File: config.mk
export PLATFORM = asap7
export DESIGN_NAME = shake_ctrl
export DESIGN_NICKNAME = d
export VERILOG_FILES = /design/src/rtl/shake_ctrl.sv
export SDC_FILE = /design/constraint.sdc
export NUM_CORES = 1
export LEC_CHECK = 0
export BUFFER_PORTS_ARGS = -buffer_cell BUFx2_ASAP7_75t_R
export CORE_ASPECT_RATIO = 1.75
export CORE_MARGIN = 1
export CORE_UTILIZATION = 30
export CORNER = TC
export CTS_CLUSTER_DIAMETER = 10
export CTS_CLUSTER_SIZE = 28
export DETAILED_ROUTE_END_ITERATION = 10
export PLACE_DENSITY = 0.67
export SYNTH_ARGS = -nofsm -noshare
export SYNTH_HDL_FRONTEND = slang
export SYNTH_SLANG_ARGS = --single-unit
File: constraint.sdc
# times in ps, capacitances in fF
create_clock -name clk -period 410 [get_ports clk]
set_input_delay 61.5 -clock clk [delete_from_list [all_inputs] [get_ports clk]]
set_output_delay 61.5 -clock clk [all_outputs]
set_load 2 [all_outputs]
File: src/rtl/shake_ctrl.sv
`default_nettype none
// ============================================================================
//  Module   : shake_ctrl
//  Purpose  : Sequencing controller for the SHAKE core. It accepts a hash
//             command, drives the shared size_counter through message
//             absorption, padding and squeezing, and issues permutation
//             start requests to the Keccak datapath.
//  Revision : 1.0 - initial release
// ----------------------------------------------------------------------------
//  Parameters
//    W          : lane/word width in bits (64)
//    WIDTH      : length/counter width, matches the size_counter instance
//    RATE_WORDS : rate in words (21 = SHAKE128, 17 = SHAKE256)
//  Ports
//    clk, rst                    : clock; asynchronous active-low reset
//    cmd_valid/cmd_ready         : command handshake, in_len/out_len in bits
//    din_valid/din_ready/din_bits: message word handshake and valid bit count
//    cnt_*                       : size_counter load/step/enable and flags
//    word_idx                    : rate word index for absorb, pad, squeeze
//    pad_en/pad_offset           : one-cycle pad strobe and bit offset
//    perm_start/perm_done        : permutation request / completion pulse
//    dout_valid/dout_ready/
//    dout_last/dout_bits         : output word handshake and qualifiers
//    busy                        : high whenever the FSM is not idle
//  Build option
//    SHAKE_CTRL_ABORT_EN : adds the 'abort' input. A non-idle command is
//                          dropped on the next edge; permutation states
//                          first wait for perm_done.
// ============================================================================
module shake_ctrl #(
    parameter int W          = 64,
    parameter int WIDTH      = 32,
    parameter int RATE_WORDS = 21
) (
    input  logic             clk,
    input  logic             rst,
    input  logic             cmd_valid,
    output logic             cmd_ready,
    input  logic [WIDTH-1:0] in_len,
    input  logic [WIDTH-1:0] out_len,
    input  logic             din_valid,
    output logic             din_ready,
    output logic [6:0]       din_bits,
    output logic [WIDTH-1:0] cnt_data_in,
    output logic [WIDTH-1:0] cnt_step,
    output logic [10:0]      cnt_block_size,
    output logic             cnt_en_data,
    output logic             cnt_en_count,
    output logic             cnt_en_block,
    input  logic [WIDTH-1:0] cnt_value,
    input  logic             cnt_last_word,
    input  logic             cnt_end,
    output logic [4:0]       word_idx,
    output logic             pad_en,
    output logic [6:0]       pad_offset,
    output logic             perm_start,
    input  logic             perm_done,
    output logic             dout_valid,
    input  logic             dout_ready,
    output logic             dout_last,
    output logic [6:0]       dout_bits,
`ifdef SHAKE_CTRL_ABORT_EN
    input  logic             abort,
`endif
    output logic             busy
);

    // ------------------------------------------------------------------
    // Constants and state encoding
    // ------------------------------------------------------------------
    localparam logic [WIDTH-1:0] c_w_cnt    = WIDTH'(W);
    localparam logic [6:0]       c_w_bits   = 7'(W);
    localparam logic [4:0]       c_last_idx = 5'(RATE_WORDS - 1);
    localparam logic [10:0]      c_block    = 11'(RATE_WORDS * W);

    localparam logic [3:0] S_IDLE     = 4'd0;
    localparam logic [3:0] S_LOAD_IN  = 4'd1;
    localparam logic [3:0] S_ABSORB   = 4'd2;
    localparam logic [3:0] S_PERM_ABS = 4'd3;
    localparam logic [3:0] S_PAD      = 4'd4;
    localparam logic [3:0] S_PERM_PAD = 4'd5;
    localparam logic [3:0] S_LOAD_OUT = 4'd6;
    localparam logic [3:0] S_SQUEEZE  = 4'd7;
    localparam logic [3:0] S_PERM_SQZ = 4'd8;

    logic [3:0]       r_state;
    logic [3:0]       w_next_state;
    logic [WIDTH-1:0] r_out_len;
    logic [4:0]       r_word_idx;
    logic [6:0]       r_pad_offset;
    logic             r_perm_issued;   // start already sent in this PERM_* visit
    logic             r_settle;        // second (settle) cycle of LOAD_OUT

    logic [6:0]       w_cnt_bits;
    logic             w_is_perm;
    logic             w_perm_done_ok;
    logic             w_cmd_acc;
    logic             w_din_hs;
    logic             w_dout_hs;
    logic             w_full_word;
    logic             w_idx_wrap;

    // ------------------------------------------------------------------
    // Shared combinational helpers
    // ------------------------------------------------------------------
    // Both the absorb and squeeze word sizes are min(counter, W).
    assign w_cnt_bits = (cnt_value >= c_w_cnt) ? c_w_bits : cnt_value[6:0];

    assign w_is_perm  = (r_state == S_PERM_ABS) || (r_state == S_PERM_PAD) ||
                        (r_state == S_PERM_SQZ);

    // A done pulse is only honoured after our own start has gone out, so a
    // stray pulse coinciding with the entry cycle cannot end the wait.
    assign w_perm_done_ok = w_is_perm && r_perm_issued && perm_done;

    // Handshakes are formed from state and registered counter flags only.
    assign w_cmd_acc   = (r_state == S_IDLE) && cmd_valid;
    assign w_din_hs    = (r_state == S_ABSORB) && !cnt_end && din_valid;
    assign w_dout_hs   = (r_state == S_SQUEEZE) && dout_ready;
    assign w_full_word = (w_cnt_bits == c_w_bits);
    assign w_idx_wrap  = (r_word_idx == c_last_idx);

`ifdef SHAKE_CTRL_ABORT_EN
    logic r_abort_pend;                // abort seen while a permutation runs
    logic w_abort_req;
    assign w_abort_req = abort || r_abort_pend;
`endif

    // ------------------------------------------------------------------
    // FSM: state register
    // ------------------------------------------------------------------
    always_ff @(posedge clk or negedge rst) begin
        if (!rst) begin
            r_state <= S_IDLE;
        end else begin
            r_state <= w_next_state;
        end
    end

    // ------------------------------------------------------------------
    // FSM: next-state logic
    // ------------------------------------------------------------------
    always_comb begin
        w_next_state = r_state;
        case (r_state)
            S_IDLE: begin
                if (cmd_valid) w_next_state = S_LOAD_IN;
            end
            S_LOAD_IN: begin
                w_next_state = S_ABSORB;
            end
            S_ABSORB: begin
                if (cnt_end) begin
                    w_next_state = S_PAD;
                end else if (w_din_hs && w_full_word && w_idx_wrap) begin
                    w_next_state = S_PERM_ABS;
                end
            end
            S_PERM_ABS: begin
                if (w_perm_done_ok) w_next_state = S_LOAD_IN;
            end
            S_PAD: begin
                w_next_state = S_PERM_PAD;
            end
            S_PERM_PAD: begin
                if (w_perm_done_ok) w_next_state = S_LOAD_OUT;
            end
            S_LOAD_OUT: begin
                if (r_settle) begin
                    w_next_state = (r_out_len == '0) ? S_IDLE : S_SQUEEZE;
                end
            end
            S_SQUEEZE: begin
                if (w_dout_hs) begin
                    if (cnt_last_word) begin
                        w_next_state = S_IDLE;
                    end else if (w_idx_wrap) begin
                        w_next_state = S_PERM_SQZ;
                    end
                end
            end
            S_PERM_SQZ: begin
                if (w_perm_done_ok) w_next_state = S_SQUEEZE;
            end
            default: begin
                w_next_state = S_IDLE;
            end
        endcase
`ifdef SHAKE_CTRL_ABORT_EN
        // Abort overrides everything, but a running permutation is allowed
        // to finish so the datapath is never left mid-round.
        if ((r_state != S_IDLE) && w_abort_req) begin
            if (!w_is_perm || w_perm_done_ok) begin
                w_next_state = S_IDLE;
            end else begin
                w_next_state = r_state;
            end
        end
`endif
    end

    // ------------------------------------------------------------------
    // FSM: output logic
    // ------------------------------------------------------------------
    always_comb begin
        cmd_ready    = 1'b0;
        din_ready    = 1'b0;
        dout_valid   = 1'b0;
        dout_last    = 1'b0;
        pad_en       = 1'b0;
        perm_start   = 1'b0;
        cnt_en_data  = 1'b0;
        cnt_en_count = 1'b0;
        cnt_en_block = 1'b0;
        cnt_data_in  = in_len;
        case (r_state)
            S_IDLE: begin
                cmd_ready    = 1'b1;
                cnt_en_data  = w_cmd_acc;
                cnt_en_block = w_cmd_acc;
            end
            S_ABSORB: begin
                din_ready    = !cnt_end;
                cnt_en_count = w_din_hs;
            end
            S_PAD: begin
                pad_en = 1'b1;
            end
            S_PERM_ABS, S_PERM_PAD, S_PERM_SQZ: begin
                perm_start = !r_perm_issued;
            end
            S_LOAD_OUT: begin
                cnt_data_in = r_out_len;
                cnt_en_data = !r_settle;
            end
            S_SQUEEZE: begin
                dout_valid   = 1'b1;
                dout_last    = cnt_last_word;
                cnt_en_count = w_dout_hs;
            end
            default: begin
                cmd_ready = 1'b0;
            end
        endcase
    end

    assign busy           = (r_state != S_IDLE);
    assign din_bits       = w_cnt_bits;
    assign dout_bits      = w_cnt_bits;
    assign word_idx       = r_word_idx;
    assign pad_offset     = r_pad_offset;
    assign cnt_step       = c_w_cnt;
    assign cnt_block_size = c_block;

    // ------------------------------------------------------------------
    // FSM-qualifying flags
    // ------------------------------------------------------------------
    always_ff @(posedge clk or negedge rst) begin
        if (!rst) begin
            r_perm_issued <= 1'b0;
            r_settle      <= 1'b0;
        end else begin
            r_perm_issued <= w_is_perm && (w_next_state == r_state);
            r_settle      <= (r_state == S_LOAD_OUT) && (w_next_state == S_LOAD_OUT);
        end
    end

`ifdef SHAKE_CTRL_ABORT_EN
    always_ff @(posedge clk or negedge rst) begin
        if (!rst) begin
            r_abort_pend <= 1'b0;
        end else if (w_next_state == S_IDLE) begin
            r_abort_pend <= 1'b0;
        end else if (abort && w_is_perm) begin
            r_abort_pend <= 1'b1;
        end
    end
`endif

    // ------------------------------------------------------------------
    // Command registers, rate word index and pad offset
    // ------------------------------------------------------------------
    always_ff @(posedge clk or negedge rst) begin
        if (!rst) begin
            r_out_len    <= '0;
            r_word_idx   <= '0;
            r_pad_offset <= '0;
        end else begin
            if (w_cmd_acc) begin
                r_out_len    <= out_len;
                r_word_idx   <= '0;
                // A zero-length message must pad at bit 0, not at a stale offset.
                r_pad_offset <= '0;
            end

            if (w_din_hs) begin
                if (w_full_word) begin
                    r_pad_offset <= '0;
                    r_word_idx   <= w_idx_wrap ? 5'd0 : r_word_idx + 5'd1;
                end else begin
                    // Partial word: the pad lands right after it in the same lane.
                    r_pad_offset <= w_cnt_bits;
                end
            end

            if ((r_state == S_PERM_PAD) && w_perm_done_ok) begin
                r_word_idx <= '0;
            end

            if (w_dout_hs) begin
                r_word_idx <= w_idx_wrap ? 5'd0 : r_word_idx + 5'd1;
            end
        end
    end

endmodule
`default_nettype wire

# Word level (Yosys, flattened, before mapping)
# Cells that the tools add are included.
# Widths: inputs -> output; s select.
classes:
  n_addsub: 1
  n_lt_le_gt_ge: 1
  n_eq_ne: 12
  mux: 32
  reduce_logical: 21
ops:
  columns: ["operator", "n"]
  rows:
  - ["$mux 4", 10]
  - ["$pmux 4 s9", 1]
  - ["$ge 32x7->1 const B", 1]
  - ["$logic_not 32->1", 1]
  - ["$mux 32", 1]
  - ["$mux 5", 6]
  - ["$mux 7", 4]
  - ["$eq 4x3->1 const B", 5]
  - ["$logic_and 1x1->1", 11]
  - ["$eq 4x2->1 const B", 2]
  - ["$eq 7x7->1 const B", 1]
  - ["$mux 1", 7]
  - ["$add 5x1->5 const B", 1]
  - ["$eq 5x5->1 const B", 1]
  - ["$eq 4x1->1 const B", 1]
  - ["$eq 4x4->1", 1]
  - ["$eq 4x4->1 const B", 1]
  - ["$logic_not 4->1", 1]
  - ["$pmux 1 s2", 2]
  - ["$reduce_bool 4->1", 1]
  - ["$logic_not 1->1", 3]
  - ["$mux 3", 1]
  - ["$reduce_or 3->1", 1]
  - ["$logic_or 1x1->1", 2]
  - ["$reduce_bool 2->1", 1]
word_totals:
  regBits: 50
  inputBits: 104
  output_inout_bits: 111

# Logic depth before layout (Yosys ltp)
# Gate-level depths: netlist of run 1.
logic_depth:
  word_depth: 10
  ltp_mapped: 8
  ltp_nobuf: 7

# Worst setup path before layout of run 1
# Ideal clock, no wire load.
synth_path:
  kind: "register to output"
  start: "reg r_state[2]"
  end: "out cnt_en_data"
  t_arrival_ps: 263.4
  slack_ps: 85.1
  path_stages_with_launch: 8
  n_path_buf: 2
  cell_sequence: "DFFASRHQNx1 -> AND2x4 -> AND3x1 -> BUFx3 -> NAND2x2 -> INVx2 -> BUFx2 -> AO21x1"
synth_between:
  elab_chain_len: 3
  word_cells_on_any_way: 4
synth_rtl:
  columns: ["item", "line", "source"]
  rows:
  - ["start: declaration", "86", "logic [3:0] r_state;"]
  - ["start signal: assignment", "136", "r_state <= w_next_state;"]
  - ["$logic_not 4->1", "117, 216", null]
  - ["$logic_and 1x1->1", "117", "assign w_cmd_acc = (r_state == S_IDLE) && cmd_valid;"]
  - ["$pmux 1 s2 (*)", "216", "case (r_state)"]
  - ["end: declaration", "47", "output logic cnt_en_data,"]
# Every way passes the cells marked *; elsewhere a longest branch is shown, timed or not.

# Worst setup path after layout of run 1
layout_path:
  start: "reg r_state[3]"
  end: "out cnt_data_in[8]"
layout_between:
  elab_chain_len: 2
layout_rtl:
  columns: ["item", "line", "source"]
  rows:
  - ["$eq 4x3->1", "216", null]
  - ["$mux 32", "216", null]
  - ["end: declaration", "44", "output logic [WIDTH-1:0] cnt_data_in,"]
# No other way between the ends.

==> results of run 1 <==
routing by layer:
| layer | track usage | up-vias | wire length, um |
|---|---|---|---|
| M6 | 0 | 0 | 0 |
| M7 | 0 | - | 0 |
| M2 | 0.129 | 2096 | 409 |
| M3 | 0.142 | 307 | 627 |
| M1 | - | 1571 | - |
| M4 | 0.0314 | 82 | 157 |
| M5 | 0.0348 | 0 | 90 |
how the worst max path moves through the flow:
stage,endpoint,slack (ps),cells past startpoint
2_1_floorplan,cnt_en_data,85,7
3_3_place_gp,cnt_data_in[3],83,6
3_5_place_dp,cnt_data_in[8],80,6
4_1_cts,cnt_data_in[8],11,6
5_1_grt,cnt_data_in[3],-0.9,7
6_report,cnt_data_in[8],12,7
flip-flops by register name, indices dropped and copies added (netlist names):
name           count
r_out_len         32
r_settle           1
r_perm_issued      1
r_state            4
pad_offset         6
word_idx           5
power by group through the flow:
stage / Sequential (mW) / Clock [mW] / Combinational (mW)
floorplan: 0.272 / 0 / 0.317
global placement: 0.283 / 0 / 0.397
detailed placement: 0.284 / 0 / 0.401
CTS: 0.279 / 0.0916 / 0.403
global route: 0.282 / 0.0948 / 0.432
finish: 0.277 / 0.0888 / 0.411
cells by family after synthesis:
group | share of synthesized area
AO/OA/AOI/OAI | 0.219
AND/OR/NAND/NOR | 0.266
buffers and inverters | 0.126
flip-flops | 0.383
other | 0.00181
XOR/XNOR | 0.00361
area by class of cell:
| type | instances | share of cell area |
|---|---|---|
| tie | 93 | 0.0622 |
| timing repair buffer | 180 | 0.205 |
| clock inverter | 1 | 0.00156 |
| tap | 122 | 0.0544 |
| clock buffer | 7 | 0.0136 |
| sequential | 49 | 0.284 |
| inverter | 23 | 0.0172 |
| multi-input combinational | 236 | 0.362 |
synth_stat cells, drive strengths merged:
cell / number
OA31: 1
DFFASRHQN: 49
AO32: 6
OR2: 4
AO21: 38
OR4: 11
OA211: 5
NOR3: 1
INV: 23
OR5: 3
TIELO: 1
AND5: 7
AND2: 12
OA21: 12
TIEHI: 1
XNOR2: 1
AND4: 11
NAND2: 38
AO31: 1
BUF: 68
AOI21: 1
OAI21: 36
OR3: 6
NOR2: 36
AND3: 6
what timing repair did:
item                                    4_1_cts  5_1_grt
endpoints found under the setup margin        0        5
endpoints found under the hold margin         0        0
gates resized for setup                       0        3
setup buffers                                 0        3
cells in the final DEF, fill, tap and decap left out, types with 8 or more instances in the layout:
cell type    instances
BUFx2              170
TIEHIx1             53
DFFASRHQNx1         49
TIELOx1             40
AO21x1              38
NAND2x1             37
OAI21x1             36
NOR2x1              36
INVx1               20
OA21x2              12
AND2x2              11
OR4x1                9
AND4x1               8
BUFx3                8
==> reports/qor.txt, run 1 <==
Worst setup margin: 11.9 ps
Place WS: 80.5 ps
Max-cap violations: 0
Setup crit end kind: output pin
CP Launch Type: flop
CP Cell Sequence: INVx1 > OR4x2 > BUFx10 > BUFx6f > NAND2x1 > OAI21x1 > BUFx2
Fraction of layout cells with a size suffix above 1: 0.399
Cell Rows: 61
Worst Hold Depth: 2
Dpl cells: 700
Post-DP Area: 64.1 um2
I/O pin cnt: 215
Outcome: complete, no violations
Worst Path Required: 349 ps
Worst slew margin: 0.319
Vias in the first global route: 4115
Die Y-Extent: 18.8 um
Leak: 45.1 nW
Fmax: 2510 MHz
Yosys top cell area share: 0.383
Comb power frac: 0.529
Initial Utilization: 0.308
Top cells by area, synth: DFFASRHQNx1 (38%), BUFx2 (9.6%), OAI21x1 (8.7%)
Worst Hold Class: in2reg
Final Instance Area: 65.4 um2
DRC: 0
Syn Inst Count: 378
Synthesis-to-layout area growth: 35.0%
Max Transition Viols Final: 0
Worst Tran Pin Value: 218 ps
R2R Setup Slk: 74 ps
Clk buf depth: 2
Family with the most delay on the worst path: buffers and inverters
DR pass1 iterations: 3
WS Path Type: reg2out
Final Hold Fails: 0
HP Start: out_len[11]
Clock latency on the worst-skew pair: 59 ps
Total gr overflow: 0
Core area: 157 um2
Filler cells: 870
CTS tree: built
Pint: 0.449 mW
CP max-delay cell: DFFASRHQNx1
TritonCTS Sinks: 49
Switching power of the nets: 0.328 mW
Final core occ: 0.416
All-Layer GR Usage: 0.0689
ANT cells: 0
Final setup violating endpoints: 0
Final period util: 0.971
Largest net degree at the start of global routing: 60
Clk root buf: BUFx4
Setup TNS: 0 ps
Total design power: 0.776 mW
FF-to-FF Start: r_state[2]
CP startpoint: r_state[3]
Final nets: 692
Initial DRC count: 33
Synth Register Bits: 49
Detail Placement HPWL: 1060 um
Via-to-Cell Ratio: 5.70
Worst-path clk slew: 29 ps
Total CTS buffers: 5
Die footprint: 218 um2
# port buffers: 170
Hold Path Sink: r_out_len[11]
Cell Area, Synth: 48.4 um2
CTS H-tree lvls: 2
Hold Buf Count CTS: 0
Sw Ratio: 0.422
Sequential Power Share: 0.357
Reg2Reg Depth: 8
CP max FO: 59
Worst reg2reg endpoint: r_out_len[18]
Buf+Inv Stages, Crit Path: 4
Avg WL per Cell: 1.81 um
Worst VDD drop: 0.00269 V
First-pass GRT wire length: 1970 um
Post-Route Skew: 4.39 ps
Placer Congestion: 0.590
Avg Inst Size Synth: 0.128 um2
Ys Warns: 1
Post-synthesis sequential area ratio: 0.383
PwrDens: 11900 mW/mm2
Die width: 11.6 um
CP max stage delay: 65 ps
Final non-filler cell total: 711
Post-route ant nets: 0
Vias: 4056
Clock power frac: 0.114
Synth unique cells: 34
Hold_ws: 19.2 ps
Sequential cell area: 18.6 um2
Multi-input combinational cell area: 23.7 um2
Yosys top cell by area: DFFASRHQNx1
Min Clock Period, post-route: 398 ps
Critical path arrival: 337 ps
Total wire length: 1290 um
(Power assumes the default switching activity.)
==> run 2: changes to the inputs <==
Settings changed: CTS_BUF_LIST set to BUFx8_ASAP7_75t_R, RECOVER_POWER set to 50.
==> reports/qor.txt, run 2 (same netlist as run 1, synthesis figures left out) <==
Fmax: 2540 MHz (+1.2%)
Max Transition Viols Final: 0 (unchanged)
Switching power of the nets: 0.325 mW (-0.64%)
Total CTS buffers: 5 (unchanged)
Clock latency on the worst-skew pair: 49 ps (-9 ps)
Final nets: 689 (-0.43%)
Die footprint: 218 um2 (unchanged)
Core area: 157 um2 (unchanged)
Pint: 0.451 mW (+0.53%)
Worst Tran Pin Value: 218 ps (+0.0858 ps)
All-Layer GR Usage: 0.0690 (+0.000158)
Max reg flops: 32 (unchanged)
DR pass1 iterations: 4 (+1)
CP startpoint: r_state[3]
Largest register by flop count: r_out_len
Cell Rows: 61 (unchanged)
PwrDens: 11900 mW/mm2 (+0.68%)
Max-cap violations: 0 (unchanged)
M4 wire length: 160 um (+1.9%)
Outcome: complete, no violations
Die width: 11.6 um (unchanged)
Sequential Power Share: 0.359 (+0.002)
Vias in the first global route: 4121 (+0.15%)
Clock power frac: 0.129 (+0.015)
M3 Usage GRT: 0.143 (+0.000271)
M3 wire length: 624 um (-0.48%)
CTS H-tree lvls: 2 (unchanged)
Final non-filler cell total: 708 (-0.42%)
M2 Routed Length: 408 um (-0.24%)
Worst VDD drop: 0.00257 V (-4.2%)
Initial Utilization: 0.308 (unchanged)
Setup Fix Bufs, Post-CTS: 0 (unchanged)
First-pass GRT wire length: 1970 um (+0.25%)
Min Clock Period, post-route: 393 ps (-4.88 ps)
Post-Route Skew: 2.84 ps (-1.55 ps)
Clk root buf: BUFx8
Final Hold Fails: 0 (unchanged)
Via-to-Cell Ratio: 5.77 (+1.2%)
Critical path arrival: 332 ps (-5 ps)
Vias: 4088 (+0.79%)
Post-CTS Resized: 0 (unchanged)
Final period util: 0.959 (-0.0119)
DRC: 0 (unchanged)
RSZ-0062 raised after global routing: no
CTS tree: built
CP max FO: 59 (unchanged)
Clk buf depth: 2 (unchanged)
Initial DRC count: 34 (+3.0%)
FF-to-FF Start: r_state[2]
Placer Congestion: 0.590 (unchanged)
Commonest non-fill, non-tap cell in the layout: BUFx2
Setup TNS: 0 ps (unchanged)
Die Y-Extent: 18.8 um (unchanged)
ANT cells: 0 (unchanged)
# port buffers: 170 (unchanged)
Setup crit end kind: output pin
CP Launch Type: flop
Dpl cells: 700 (unchanged)
Grt M2 use: 0.129 (+0.000336)
Avg WL per Cell: 1.81 um (+0.27%)
WS Path Type: reg2out
Worst Hold Class: in2reg
Post-route ant nets: 0 (unchanged)
Total gr overflow: 0 (unchanged)
Largest net degree at the start of global routing: 60 (unchanged)
Sw Ratio: 0.419 (-0.00285)
I/O pin cnt: 215 (unchanged)
Synthesis-to-layout area growth: 34.2%
Worst Path Required: 349 ps (about the same)
Worst slew margin: 0.318 (about the same)
Fraction of layout cells with a size suffix above 1: 0.392 (-0.00649)
HP Start: out_len[0]
Total wire length: 1280 um (-0.16%)
Leak: 44.6 nW (-1.0%)
Comb power frac: 0.512 (-0.017)
Total design power: 0.777 mW (about the same)
GRT busiest layer: M3
TritonCTS Sinks: 49 (unchanged)
Detail Placement HPWL: 1060 um (unchanged)
Final setup violating endpoints: 0 (unchanged)
Worst-path clk slew: 19 ps (-10 ps)
M4 GRT Util: 0.0314 (unchanged)
Most frequent cells in the layout: BUFx2 (171), TIEHIx1 (53), DFFASRHQNx1 (49)
Hold Buf Count CTS: 0 (unchanged)
## run 2: critical path, cell delays in order (launching register included)
cell,delay (ps)
DFFASRHQNx1,62
INVx1,26
OR4x2,50
BUFx10,38
BUFx3,40
NAND2x1,15
OAI21x1,12
BUFx2,23
## run 2: path summary, 6_finish.rpt
path,end,slack (ps),depth (start not counted)
hold / removal,r_out_len[0],31,2
setup reg to reg,r_out_len[18],68,7
min in group asynchronous,r_out_len[28],55,1
max in group asynchronous,r_out_len[3],314,1
setup / recovery,cnt_data_in[8],17,7
hold reg to reg,pad_offset[0],67,2
## run 2: power groups by stage
stage	combinational (mW)	sequential (mW)	clock (mW)
after global routing	0.418	0.285	0.107
final	0.397	0.279	0.101
after CTS	0.403	0.280	0.103
after global placement	0.397	0.283	0
after floorplan	0.317	0.272	0
after detailed placement	0.401	0.284	0
## run 2: layout make-up
| cell class | count | area [um2] |
|---|---|---|
| Fill cell | 876 | 92.4 |
| Clock inverter | 2 | 0.160 |
| Tap cell | 122 | 3.56 |
| Tie cell | 93 | 4.07 |
| Timing Repair Buffer | 177 | 13.1 |
| Sequential cell | 49 | 18.6 |
| Clock buffer | 6 | 1.05 |
| Multi-Input combinational cell | 236 | 23.4 |
| Inverter | 23 | 1.11 |
## run 2: layer usage
metal	up-vias	part of all wire
M6	0	0
M1	1566	-
M4	82	0.12
M5	0	0.070
M3	341	0.49
M2	2099	0.32
M7	-	0
## run 2: per-stage QoR
step           cell area, um2  hold slack, ps  utilization  setup slack [ps]
2_1_floorplan            52.4            40.3            -              85.1
3_3_place_gp             64.1            67.7        0.407              82.7
3_5_place_dp             64.1            68.1        0.407              80.5
4_1_cts                  65.3            30.1        0.415              23.8
5_1_grt                  65.0            28.6        0.413              8.91
6_report                 65.0            30.7        0.413              16.8
==> run 3: changes to the inputs <==
Settings changed: ABC_AREA set to 1, PLACE_DENSITY 0.67 to 0.66, TNS_END_PERCENT set to 50.
==> reports/qor.txt, run 3 <==
FF-to-FF Start: r_state[0]
CTS H-tree lvls: 2 (unchanged)
Top cells by area, synth: DFFASRHQNx1 (34%), AND3x1 (11%), AO21x1 (11%)
Synth Register Bits: 49 (unchanged)
Vias: 4479 (+9.6%)
Max-cap violations: 0 (unchanged)
Initial Utilization: 0.305 (-0.00279)
Setup Fix Bufs, Post-CTS: 0 (unchanged)
Largest register by flop count: r_out_len
ANT cells: 0 (unchanged)
Post-CTS Resized: 0 (unchanged)
Total design power: 0.779 mW (+0.31%)
Largest net degree at the start of global routing: 50 (-17%)
Final core occ: 0.398 (-0.0154)
Final setup violating endpoints: 0 (unchanged)
HP Start: cnt_value[2]
Detail Placement HPWL: 1200 um (+13%)
Yosys top cell by area: DFFASRHQNx1
Final period util: 0.962 (+0.00277)
All-Layer GR Usage: 0.0712 (+0.00217)
I/O pin cnt: 215 (unchanged)
Worst Tran Pin Value: 229 ps (+10.5 ps)
Commonest non-fill, non-tap cell in the layout: BUFx2
DRC: 0 (unchanged)
RSZ-0062 raised after global routing: no
Ys async rst share: 1.00 (unchanged)
Sequential cell area: 18.6 um2 (unchanged)
CP max-delay cell: DFFASRHQNx1
Multi-input combinational cell area: 26.9 um2 (+15%)
Final nets: 781 (+13%)
Clk buf depth: 2 (unchanged)
Setup TNS: 0 ps (unchanged)
Max Transition Viols Final: 0 (unchanged)
CP max FO: 19 (-68%)
Commonest cells in the netlist: BUFx2 (71), AND3x1 (70), AO21x1 (70), INVx1 (65), DFFASRHQNx1 (49)
Cell with the most instances after synthesis: BUFx2
Post-Route Skew: 2.73 ps (-0.111 ps)
Ys flop type: DFFASRHQNx1
Avg WL per Cell: 1.80 um (-0.44%)
Worst Hold Class: in2reg
Avg Inst Size Synth: 0.114 um2 (-11%)
CP Cell Sequence: INVx4 > NOR2x2 > AND2x2 > INVx1 > BUFx3 > AO21x1 > BUFx2
Die width: 12.1 um (+4.7%)
Worst slew margin: 0.286 (-0.0329)
Filler cells: 1000 (+14%)
Leak: 49.4 nW (+11%)
Die Y-Extent: 19.8 um (+5.0%)
Place WS: 51.8 ps (-28.7 ps)
Initial DRC count: 87 (+160%)
Die footprint: 240 um2 (+9.9%)
Core area: 177 um2 (+13%)
# port buffers: 170 (unchanged)
Synth unique cells: 25 (-26%)
Synthesis-to-layout area growth: 30.3%
Min Clock Period, post-route: 394 ps (+1.14 ps)
Fmax: 2540 MHz (-0.29%)
Post-route ant nets: 0 (unchanged)
Placer Congestion: 0.553 (-6.4%)
CP Launch Type: flop
Yosys top cell area share: 0.344 (-0.0397)
First-pass GRT wire length: 2180 um (+11%)
Critical path arrival: 333 ps (about the same)
Max reg flops: 32 (unchanged)
PwrDens: 11100 mW/mm2 (-7.5%)
Syn Inst Count: 474 (+25%)
Final Hold Fails: 0 (unchanged)
Worst-path clk slew: 19 ps (about the same)
Total wire length: 1460 um (+13%)
CP startpoint: r_state[0]
Fraction of layout cells with a size suffix above 1: 0.316 (-0.0764)
Setup crit end kind: output pin
Clock latency on the worst-skew pair: 49 ps (about the same)
CTS tree: built
Hold Buf Count CTS: 0 (unchanged)
Worst Path Required: 349 ps (about the same)
DR pass1 iterations: 4 (unchanged)
Cell Area, Synth: 54.0 um2 (+12%)
WS Path Type: reg2out
TritonCTS Sinks: 49 (unchanged)
Most frequent cells in the layout: BUFx2 (170), AND3x1 (70), AO21x1 (70)
Outcome: complete, no violations
Cell Rows: 65 (+6.6%)
Worst setup margin: 15.6 ps (-1.14 ps)
Clk root buf: BUFx8
Total gr overflow: 0 (unchanged)
Post-synthesis sequential area ratio: 0.344 (-0.0397)
Via-to-Cell Ratio: 5.55 (-3.9%)
Vias in the first global route: 4571 (+11%)
Worst VDD drop: 0.00300 V (+17%)
CP max stage delay: 91 ps (+29 ps)
Total CTS buffers: 5 (unchanged)
Ys Warns: 1 (unchanged)
## run 3: logic make-up after synthesis
group	synth area share
buffers and inverters	0.157
AOI/OAI and AO/OA	0.176
and+or+nand+nor	0.316
DFF	0.344
other	0.00162
xor gates and xnor gates	0.00593
## run 3: area by class of cell
class | count | area share
inverter | 67 | 0.0428
multi-input combinational | 283 | 0.382
clock inverter | 2 | 0.00186
tap | 130 | 0.0538
clock buffer | 5 | 0.0124
timing repair buffer | 178 | 0.186
sequential | 49 | 0.264
tie | 93 | 0.0577
## run 3: worst paths after layout
kind                                    to  slack, ps  cells past startpoint
max                        cnt_data_in[14]         16                      7
min                          pad_offset[2]         34                      2
max reg2reg                    word_idx[2]         51                     10
min reg2reg                  pad_offset[1]         68                      2
max in group asynchronous      word_idx[3]        312                      1
min in group asynchronous    r_out_len[28]         49                      1
## run 3: critical path: cells and delay by family, from the launching register on
family / cells / cell delay, ps
simple gates: 2 / 72
flops: 1 / 91
buf+inv: 4 / 90
compound gates: 1 / 26
## run 3: power breakdown
| part | total, mW | leakage [nW] | internal (mW) | switching (mW) |
|---|---|---|---|---|
| clock | 0.0901 | 1.32 | 0.0434 | 0.0466 |
| combinational | 0.447 | 40.2 | 0.185 | 0.262 |
| sequential | 0.242 | 7.87 | 0.197 | 0.0444 |
## run 3: metrics by stage
step,cells,hold slack (ps),area (um2)
floorplan,565,40.3,58.0
global placement,800,67.7,69.4
detailed placement,800,68.1,69.4
CTS,807,33.4,70.5
global route,807,32.2,70.5
finish,807,34.2,70.5
## run 3: per-layer routing
layer  global-route usage  wire (um)
M7                      0          0
M6                      0          0
M5                 0.0348        122
M4                 0.0378        181
M3                  0.156        715
M2                  0.118        436
